$ cat src/rtl/shift_pkg.sv
// Shared types for the multi-cycle shift unit: operation modes and controller states.
package shift_pkg;

    typedef enum logic [1:0] {
        SH_SLL = 2'b00,
        SH_SRL = 2'b01,
        SH_SRA = 2'b10,
        SH_ROL = 2'b11
    } shift_mode_t;

    typedef enum logic [1:0] {
        ST_IDLE,
        ST_SHIFT,
        ST_DONE
    } shift_state_t;

    // Width needed to hold a per-cycle shift amount in the range 0..step.
    function automatic int step_amount_width(input int step);
        return $clog2(step + 1);
    endfunction

endpackage

$ cat src/rtl/shift_step.sv
// One combinational shift stage: moves value by k (0..STEP) positions in the given mode.
module shift_step
    import shift_pkg::*;
#(
    parameter  int WIDTH = 32,
    parameter  int STEP  = 1,
    localparam int KW    = step_amount_width(STEP)
) (
    input  logic [WIDTH-1:0] value,
    input  logic [KW-1:0]    k,
    input  shift_mode_t      mode,
    input  logic             sign,
    output logic [WIDTH-1:0] result
);

    logic [2*WIDTH-1:0] ext_sra;
    logic [2*WIDTH-1:0] ext_rol;

    always_comb begin
        result  = value;
        // Arithmetic fill comes from the latched sign, not the current MSB.
        ext_sra = {{WIDTH{sign}}, value} >> k;
        ext_rol = {value, value} << k;
        case (mode)
            SH_SLL:  result = value << k;
            SH_SRL:  result = value >> k;
            SH_SRA:  result = ext_sra[WIDTH-1:0];
            SH_ROL:  result = ext_rol[2*WIDTH-1:WIDTH];
            default: result = value;
        endcase
    end

endmodule

$ cat src/rtl/shift_unit_seq.sv
// Multi-cycle shift unit: loads an operand on start, shifts up to STEP bits per clock,
// then pulses done for one cycle with the result held on C.
//
//   state    | meaning
//   ST_IDLE  | waiting for start; C holds the last result
//   ST_SHIFT | applying min(cnt, STEP) positions per clock
//   ST_DONE  | result valid on C, done pulsed; start still ignored
module shift_unit_seq
    import shift_pkg::*;
#(
    parameter  int WIDTH = 32,
    parameter  int STEP  = 1,
    localparam int SW    = $clog2(WIDTH)
) (
    input  logic             clk,
    input  logic             rst,
    input  logic             start,
    input  logic [WIDTH-1:0] A,
    input  logic [SW-1:0]    SHAMT,
    input  logic [1:0]       MODE,
    output logic             busy,
    output logic             done,
    output logic [WIDTH-1:0] C
);

    localparam int             KW     = step_amount_width(STEP);
    localparam logic [SW:0]    STEP_W = (SW + 1)'(STEP);
    localparam logic [KW-1:0]  STEP_K = KW'(STEP);

    shift_state_t      state;
    shift_state_t      state_next;
    logic [SW-1:0]     cnt;
    logic [SW-1:0]     cnt_next;
    shift_mode_t       mode_q;
    shift_mode_t       mode_next;
    logic              sign_q;
    logic              sign_next;
    logic [WIDTH-1:0]  c_next;
    logic [KW-1:0]     k;
    logic [WIDTH-1:0]  stepped;

    always_comb begin
        k = STEP_K;
        if ({1'b0, cnt} < STEP_W) begin
            k = KW'(cnt);
        end
    end

    shift_step #(
        .WIDTH (WIDTH),
        .STEP  (STEP)
    ) u_step (
        .value  (C),
        .k      (k),
        .mode   (mode_q),
        .sign   (sign_q),
        .result (stepped)
    );

    always_ff @(posedge clk) begin
        if (rst) begin
            state  <= ST_IDLE;
            C      <= '0;
            cnt    <= '0;
            mode_q <= SH_SLL;
            sign_q <= 1'b0;
        end else begin
            state  <= state_next;
            C      <= c_next;
            cnt    <= cnt_next;
            mode_q <= mode_next;
            sign_q <= sign_next;
        end
    end

    always_comb begin
        state_next = state;
        c_next     = C;
        cnt_next   = cnt;
        mode_next  = mode_q;
        sign_next  = sign_q;
        case (state)
            ST_IDLE: begin
                if (start) begin
                    c_next     = A;
                    cnt_next   = SHAMT;
                    mode_next  = shift_mode_t'(MODE);
                    sign_next  = A[WIDTH-1];
                    state_next = (SHAMT != '0) ? ST_SHIFT : ST_DONE;
                end
            end
            ST_SHIFT: begin
                c_next   = stepped;
                cnt_next = cnt - SW'(k);
                if (cnt == SW'(k)) begin
                    state_next = ST_DONE;
                end
            end
            ST_DONE: begin
                state_next = ST_IDLE;
            end
            default: begin
                state_next = ST_IDLE;
            end
        endcase
    end

    assign busy = (state != ST_IDLE);
    assign done = (state == ST_DONE);

endmodule

$ cat config.mk
export PLATFORM = asap7
export DESIGN_NAME = shift_unit_seq
export DESIGN_NICKNAME = d
export VERILOG_FILES = /design/src/rtl/shift_pkg.sv /design/src/rtl/shift_step.sv /design/src/rtl/shift_unit_seq.sv
export SDC_FILE = /design/constraint.sdc
export NUM_CORES = 1
export LEC_CHECK = 0
export BUFFER_PORTS_ARGS = -buffer_cell BUFx4_ASAP7_75t_R
export CORE_MARGIN = 1
export CORE_UTILIZATION = 42
export CORNER = BC
export CTS_CLUSTER_DIAMETER = 15
export DETAILED_ROUTE_END_ITERATION = 10
export GPL_ROUTABILITY_DRIVEN = 1
export PLACE_DENSITY = 0.67
export SYNTH_ARGS = -nofsm -noshare
export SYNTH_HDL_FRONTEND = slang
export SYNTH_HIERARCHICAL = 1
export SYNTH_MINIMUM_KEEP_SIZE = 0
export SYNTH_SLANG_ARGS = --single-unit
$ cat constraint.sdc
# times in ps, capacitances in fF
create_clock -name clk -period 235 [get_ports clk]
set_input_delay 70.5 -clock clk [delete_from_list [all_inputs] [get_ports clk]]
set_output_delay 70.5 -clock clk [all_outputs]
set_load 0.5 [all_outputs]
==> results by group, run 1 <==
Pwr
  – Peak VDD IR: between 5 and 6 mV
  – Sw Share: 0.333
  – Logic pwr share: 0.481
  – Total design power: approximately 1.0 mW
  – Cell Int Power: between 0.6 and 0.7 mW
  – P_sw: 0.336 mW
  – Pwr/cell area: ~18000 nW/um2
  – Pleak: between 30 and 40 nW
  – Seq pwr share: 0.335
  – Clock Power Share: 0.184

Cells and area
  – NumNets Final: about 510
  – Multi-input logic area: around 28 um2
  – Area grow syn2layout: 17.2%
  – Ant diodes: 0
  – Sequential Area: 12.2 um2
  – Share of post-route cells with drive strength above 1: 0.506
  – Finished Layout Cells: 542
  – Fillers: roughly 640

Critical path
  – Worst EP arrival: approximately 150 ps
  – Cell chain of the critical path: NAND2x1 -> BUFx4
  – Crit path buf inv count: 1
  – Slowest CP cell: DFFHQNx1
  – Worst path max stage delay: 61 ps
  – Worst Setup Start Kind: flip-flop
  – Worst-case reg-to-reg path depth: 9
  – RR Startpoint: cnt[1]$_SDFFE_PP0P_
  – Worst setup EP type: output pin
  – FF-to-FF End: C[27]$_SDFFE_PP0P_
  – Crit path max fanout: 7
  – FF-to-FF setup slack: between 10 and 15 ps
  – Worst Setup SP: state[0]$_SDFFE_PP0P_
  – Crit-path leading delay family: flip-flops
  – Critical path type: flip-flop to output pin
  – CP Data Required Time: ~160 ps

STA
  – Final setup viols: 0
  – Clock Skew: 3.61 ps
  – Slew margin rel.: 0.712
  – Worst-Margin Slew: around 90 ps
  – Final slew viol count: 0
  – Hold Slack: between 30 and 40 ps
  – Final Hold Viols: 0
  – Setup TNS: 0 ps
  – Period utilization: 0.942
  – Crit path time final: 221 ps
  – Unrepaired setup endpoints after global routing: no
  – Fmax: 4.52 GHz

Synthesis
  – Synth cell types: 33
  – Complex-gate fraction of the synthesized area: 0.294
  – Main combinational cell family by area after synthesis: simple AND/OR/NAND/NOR gates
  – Xor/xnor share of the synthesized area: 0.00712
  – Synth Net Count: approximately 450
  – Adder-cell share of the synthesized area: 0
  – Synth Flop Type: DFFHQNx1
  – Avg Cell Area, Syn: about 0.12 um2
  – Yosys Warn Count: 33
  – Simple-Gate Fraction of Synth Area: 0.300
  – FFs w/ async S/R, synth: 0
  – Cell area after synthesis: between 40 and 50 um2
  – Seq/Total Area, Yosys: 0.260
  – Register bit total from synthesis: 42
  – Post-Synthesis Cells: 406

Clocking
  – Htree depth: 2
  – Clk sinks: 42
  – Worst skew pair latency: ~41 ps
  – Post-CTS Setup Repair Bufs: 0
  – CTS Buffer Depth: 2
  – CTS Buf Count: 5
  – CTS resizes: 0
  – Worst-path clk slew: around 30 ps
  – CTS tree: done
  – Clock Tree Root: BUFx2
  – Cts hold-fix bufs: 0

Floorplan
  – Die extent in x: roughly 13 um
  – # IOs: 76
  – Row count: 38
  – Initial core utilization: 0.436
  – CORE AREA: around 110 um2
  – Chip Height: 12.6 um
  – Die Area: 159 um2

Routing
  – WL per Instance: 1.85 um
  – Vias: ~3800
  – DRT iter0 DRCs: 149
  – Pre-antenna DRT Iters: 4
  – Final WL: approximately 1000 um
  – Drt via density: 6.99
  – Antenna viol nets, final: 0
  – Detailed-route DRC error count: 0

Placement
  – GP Congestion: between 0.5 and 0.6
  – Dpl hpwl: about 700 um
  – Dpl cells: around 530
  – Port bufs: 75

Run status
  – Outcome: finished, final reports clean

Min path
  – Hold path endpoint: state[0]$_SDFFE_PP0P_
  – Worst hold stages: 2
  – Min-delay src: rst
  – HP Class: primary input to flip-flop

Global routing
  – Largest net degree at the start of global routing: 47
  – Most used routing layer: M2
  – First-pass GRT wire length: around 1700 um
  – Total track usage: 0.0770
  – Grt M2 use: 0.193
  – Remaining Overflow, GRT: 0
  – GRT M3 Usage: 0.140
  – Vias in the first global route: roughly 3600
  – M4 usage: 0.0234

Flow run
  – Max-cap violations: 0
[stage by stage]
| stage | setup slack [ps] | instance area, um2 | utilization |
|---|---|---|---|
| final | 13.6 | 55.2 | 0.511 |
| after floorplan | -3.14 | 47.1 | - |
| after global placement | 8.33 | 54.3 | 0.503 |
| after detailed placement | 5.22 | 54.3 | 0.503 |
| after CTS | 5.28 | 55.2 | 0.511 |
| after global routing | 7.18 | 55.2 | 0.511 |
[routing by layer]
layer	wire length, um	up-vias
M1	-	1531
M2	450	2000
M3	435	212
M4	86	43
M5	32	0
M6	0	0
M7	0	-
[power by group through the flow]
| stage | Combinational (mW) | Clock, mW | Sequential (mW) |
|---|---|---|---|
| 2_1_floorplan | 0.413 | 0 | 0.346 |
| 3_3_place_gp | 0.484 | 0 | 0.349 |
| 3_5_place_dp | 0.486 | 0 | 0.349 |
| 4_1_cts | 0.488 | 0.189 | 0.339 |
| 5_1_grt | 0.508 | 0.197 | 0.342 |
| 6_report | 0.486 | 0.186 | 0.339 |
[flip-flops by register name, summed over array words and instances (netlist names)]
name	count
C	32
cnt	5
mode_q	2
sign_q	1
state	2
[synth_stat cells (4+ instances only)]
master | count | share of area
OA21x2 | 4 | 0.0087
AND2x2 | 59 | 0.11
INVx1 | 44 | 0.041
AO221x2 | 29 | 0.099
DFFHQNx1 | 42 | 0.26
OR3x1 | 7 | 0.013
BUFx6f | 11 | 0.034
OA211x2 | 34 | 0.084
NAND2x1 | 35 | 0.065
BUFx3 | 4 | 0.0074
BUFx2 | 22 | 0.034
NOR2x1 | 6 | 0.011
AO21x1 | 40 | 0.074
AND3x1 | 42 | 0.078
[cell type report]
type	count	area share
Clock buffer	7	0.0150
Clock inverter	1	0.00132
Inverter	46	0.0375
Multi-Input combinational cell	277	0.513
Sequential cell	42	0.222
Tap cell	76	0.0401
Timing Repair Buffer	93	0.171
[kinds of logic after synthesis]
family	count (synthesis)
DFF	42
buffers and inverters	87
and+or+nand+nor	158
xor gates and xnor gates	2
AOI/OAI and AO/OA	117
[how the worst max path moves through the flow]
stage | to | slack, ps | cells past startpoint
finish | busy | 14 | 2
global route | busy | 7 | 2
CTS | C[27]$_SDFFE_PP0P_ | 5 | 6
detailed placement | C[27]$_SDFFE_PP0P_ | 5 | 6
global placement | C[27]$_SDFFE_PP0P_ | 8 | 6
floorplan | C[20]$_SDFFE_PP0P_ | -3 | 10
[layout by cell type (no fill, tap or decap), drive strengths merged]
cell	instances
AO32	2
AOI211	1
AND4	3
AND2	60
BUF	100
OR5	1
XNOR2	1
NOR2	6
OR3	7
AND3	42
INV	47
NAND2	36
AOI22	1
AO221	32
OA211	34
OA21	4
NAND3	1
AOI21	3
XOR2	1
AND5	1
DFFHQN	42
AO21	40
OR2	1
No activity file was read; power rests on OpenSTA's default activity.
==> run 2, diff against run 1 <==
--- a/config.mk
+++ b/config.mk
@@ -10,9 +10,11 @@
 export CORE_UTILIZATION = 42
 export CORNER = BC
 export CTS_CLUSTER_DIAMETER = 15
+export CTS_CLUSTER_SIZE = 10
 export DETAILED_ROUTE_END_ITERATION = 10
 export GPL_ROUTABILITY_DRIVEN = 1
 export PLACE_DENSITY = 0.67
+export RECOVER_POWER = 25
 export SYNTH_ARGS = -nofsm -noshare
 export SYNTH_HDL_FRONTEND = slang
 export SYNTH_HIERARCHICAL = 1
==> run 2 against run 1 <==
  * Total power about the same
  * Count of clock-buffer cells in the layout unchanged
  * Setup slack worse by 1.6 ps
  * Combinational power about the same
  * Hold slack worse by 0.11 ps
  * Final area down 0.26%
  * Wire length about the same
  * Die area unchanged
  * Critical path depth up 2
  * Maximum frequency down 0.72%
  * Global-route usage unchanged
  * Sequential cell count unchanged
  * Critical path type is now flip-flop to flip-flop
  * Highest routed layer unchanged
==> results by group, run 2 (synthesis gave the netlist of run 1 again) <==
Min path
  – HP Class: primary input to flip-flop
  – Min-delay src: rst

Routing
  – Antenna viol nets, final: 0 (unchanged)
  – Drt via density: 6.95 (-0.55%)
  – Max Used Layer: M5
  – DRT iter0 DRCs: 123 (-17%)
  – Pre-antenna DRT Iters: 4 (unchanged)
  – Routed wl M3: 434 um (-0.23%)
  – Detailed-route DRC error count: 0 (unchanged)
  – Final WL: 1000 um (about the same)
  – M4 WL: 83 um (-3.5%)
  – DRT M2 WL: 453 um (+0.67%)
  – Vias: 3765 (-0.55%)
  – WL per Instance: 1.85 um (about the same)

Cells and area
  – Register with the most flip-flops: C
  – Finished Layout Cells: 542 (unchanged)
  – Biggest regs: C: 32 flops, cnt: 5 flops
  – Max FFs per register: 32 (unchanged)
  – Fillers: 634 (-0.16%)
  – Multi-input logic area: 28.3 um2 (-0.21%)
  – Most frequent cells in the layout: BUFx4 (75), AND2x2 (59), INVx1 (44)
  – Sequential Area: 12.2 um2 (unchanged)
  – Ant diodes: 0 (unchanged)
  – NumNets Final: 507 (unchanged)
  – Area grow syn2layout: 16.9%
  – Share of post-route cells with drive strength above 1: 0.504 (-0.00215)
  – Most common cell after layout, fill and taps aside: BUFx4

Pwr
  – Logic pwr share: 0.481 (about the same)
  – Cell Int Power: 0.676 mW (+0.13%)
  – Seq pwr share: 0.335 (about the same)
  – Peak VDD IR: 5.50 mV (+0.33%)
  – Clock Power Share: 0.184 (about the same)
  – P_sw: 0.336 mW (-0.19%)
  – Pwr/cell area: 18400 nW/um2 (+0.29%)
  – Sw Share: 0.332 (-0.000694)
  – Pleak: 35.6 nW (-0.55%)

Placement
  – Dpl hpwl: 703 um (unchanged)
  – Dpl cells: 534 (unchanged)
  – GP Congestion: 0.507 (unchanged)
  – Port bufs: 75 (unchanged)

STA
  – Clock Skew: 3.59 ps (-0.0215 ps)
  – Slew margin rel.: 0.498 (-0.214)
  – Unrepaired setup endpoints after global routing: no
  – Crit path time final: 223 ps (+1.61 ps)
  – Fmax: 4.48 GHz (-0.72%)
  – Period utilization: 0.949 (+0.00683)
  – Final slew viol count: 0 (unchanged)
  – Final setup viols: 0 (unchanged)
  – Setup TNS: 0 ps (unchanged)
  – Final Hold Viols: 0 (unchanged)
  – Hold Slack: 37.8 ps (-0.114 ps)
  – Worst-Margin Slew: 161 ps (+68.6 ps)

Clocking
  – Worst skew pair latency: 41 ps (about the same)
  – Clk sinks: 42 (unchanged)
  – Worst-path clk slew: 30 ps (about the same)
  – Post-CTS Setup Repair Bufs: 0 (unchanged)
  – Clock Tree Root: BUFx2
  – CTS Buf Count: 5 (unchanged)
  – Htree depth: 2 (unchanged)
  – CTS tree: done
  – CTS Buffer Depth: 2 (unchanged)

Run status
  – Outcome: finished, final reports clean

Critical path
  – CP endpoint: C[11]$_SDFFE_PP0P_
  – Worst-case reg-to-reg path depth: 4 (-5)
  – Worst EP arrival: 255 ps (+104 ps)
  – Worst Setup SP: state[0]$_SDFFE_PP0P_
  – Critical path type: flip-flop to flip-flop
  – Crit path max fanout: 46 (+39)
  – RR Startpoint: state[0]$_SDFFE_PP0P_
  – FF-to-FF setup slack: 12 ps (-2 ps)
  – FF-to-FF End: C[11]$_SDFFE_PP0P_
  – Worst setup EP type: flip-flop
  – Worst Setup Start Kind: flip-flop
  – CP Data Required Time: 267 ps (+102 ps)

Global routing
  – Largest net degree at the start of global routing: 47 (unchanged)
  – Remaining Overflow, GRT: 0 (unchanged)
  – Total track usage: 0.0770 (unchanged)
  – Vias in the first global route: 3562 (unchanged)
  – First-pass GRT wire length: 1660 um (unchanged)

Floorplan
  – Initial core utilization: 0.436 (unchanged)
  – Row count: 38 (unchanged)
  – Chip Height: 12.6 um (unchanged)
  – Die Area: 159 um2 (unchanged)
  – Die extent in x: 12.6 um (unchanged)
  – CORE AREA: 108 um2 (unchanged)
  – # IOs: 76 (unchanged)

Flow run
  – Max-cap violations: 0 (unchanged)
run 2: cell count changes in the layout (fill, tap and decap cells not counted):
cell / delta
BUFx3: -1
BUFx6f: -1
NAND2x2: -1
BUFx2: +2
NAND2x1: +1
run 2: area by class of cell:
class | instances | area share
inverter | 46 | 0.0376
timing repair buffer | 93 | 0.170
clock inverter | 1 | 0.00132
multi-input combinational | 277 | 0.513
clock buffer | 7 | 0.0151
sequential | 42 | 0.222
tap | 76 | 0.0402
run 2: how the worst min path moves through the flow:
stage,endpoint,slack [ps],cells past startpoint
5_1_grt,state[0]$_SDFFE_PP0P_,36,2
3_5_place_dp,sign_q$_SDFFE_PP0P_,51,2
3_3_place_gp,sign_q$_SDFFE_PP0P_,52,2
4_1_cts,state[0]$_SDFFE_PP0P_,37,2
6_report,state[0]$_SDFFE_PP0P_,38,2
2_1_floorplan,sign_q$_SDFFE_PP0P_,50,2
run 2: critical path, stage by stage (launching register included):
cell      delay, ps
DFFHQNx1         61
AO21x2           29
BUFx2            54
NAND2x1          22
OA211x2          23
run 2: repair_timing:
item	CTS	global route
endpoints found under the hold margin	0	0
hold buffers	0	0
endpoints found under the setup margin	0	29
resized for setup	0	1
run 2: per-stage QoR:
| step | setup WS [ps] | power [mW] | utilization | cell area (um2) |
|---|---|---|---|---|
| final | 12.0 | 1.01 | 0.510 | 55.1 |
| after global routing | 7.18 | 1.05 | 0.510 | 55.1 |
| after CTS | 5.28 | 1.02 | 0.511 | 55.2 |
| after detailed placement | 5.22 | 0.835 | 0.503 | 54.3 |
| after global placement | 8.33 | 0.833 | 0.503 | 54.3 |
| after floorplan | -3.14 | 0.759 | - | 47.1 |
run 2: per-layer routing:
layer	GRT usage	up-vias
M1	-	1531
M2	0.193	1985
M3	0.140	205
M4	0.0234	44
M5	0.0206	0
M6	0	0
M7	0	-
run 2: power groups by stage:
stage          logic [mW]  clock network (mW)  registers (mW)
2_1_floorplan       0.413                   0           0.346
3_3_place_gp        0.484                   0           0.349
3_5_place_dp        0.486                   0           0.349
4_1_cts             0.488               0.189           0.339
5_1_grt             0.509               0.197           0.342
6_report            0.487               0.186           0.339
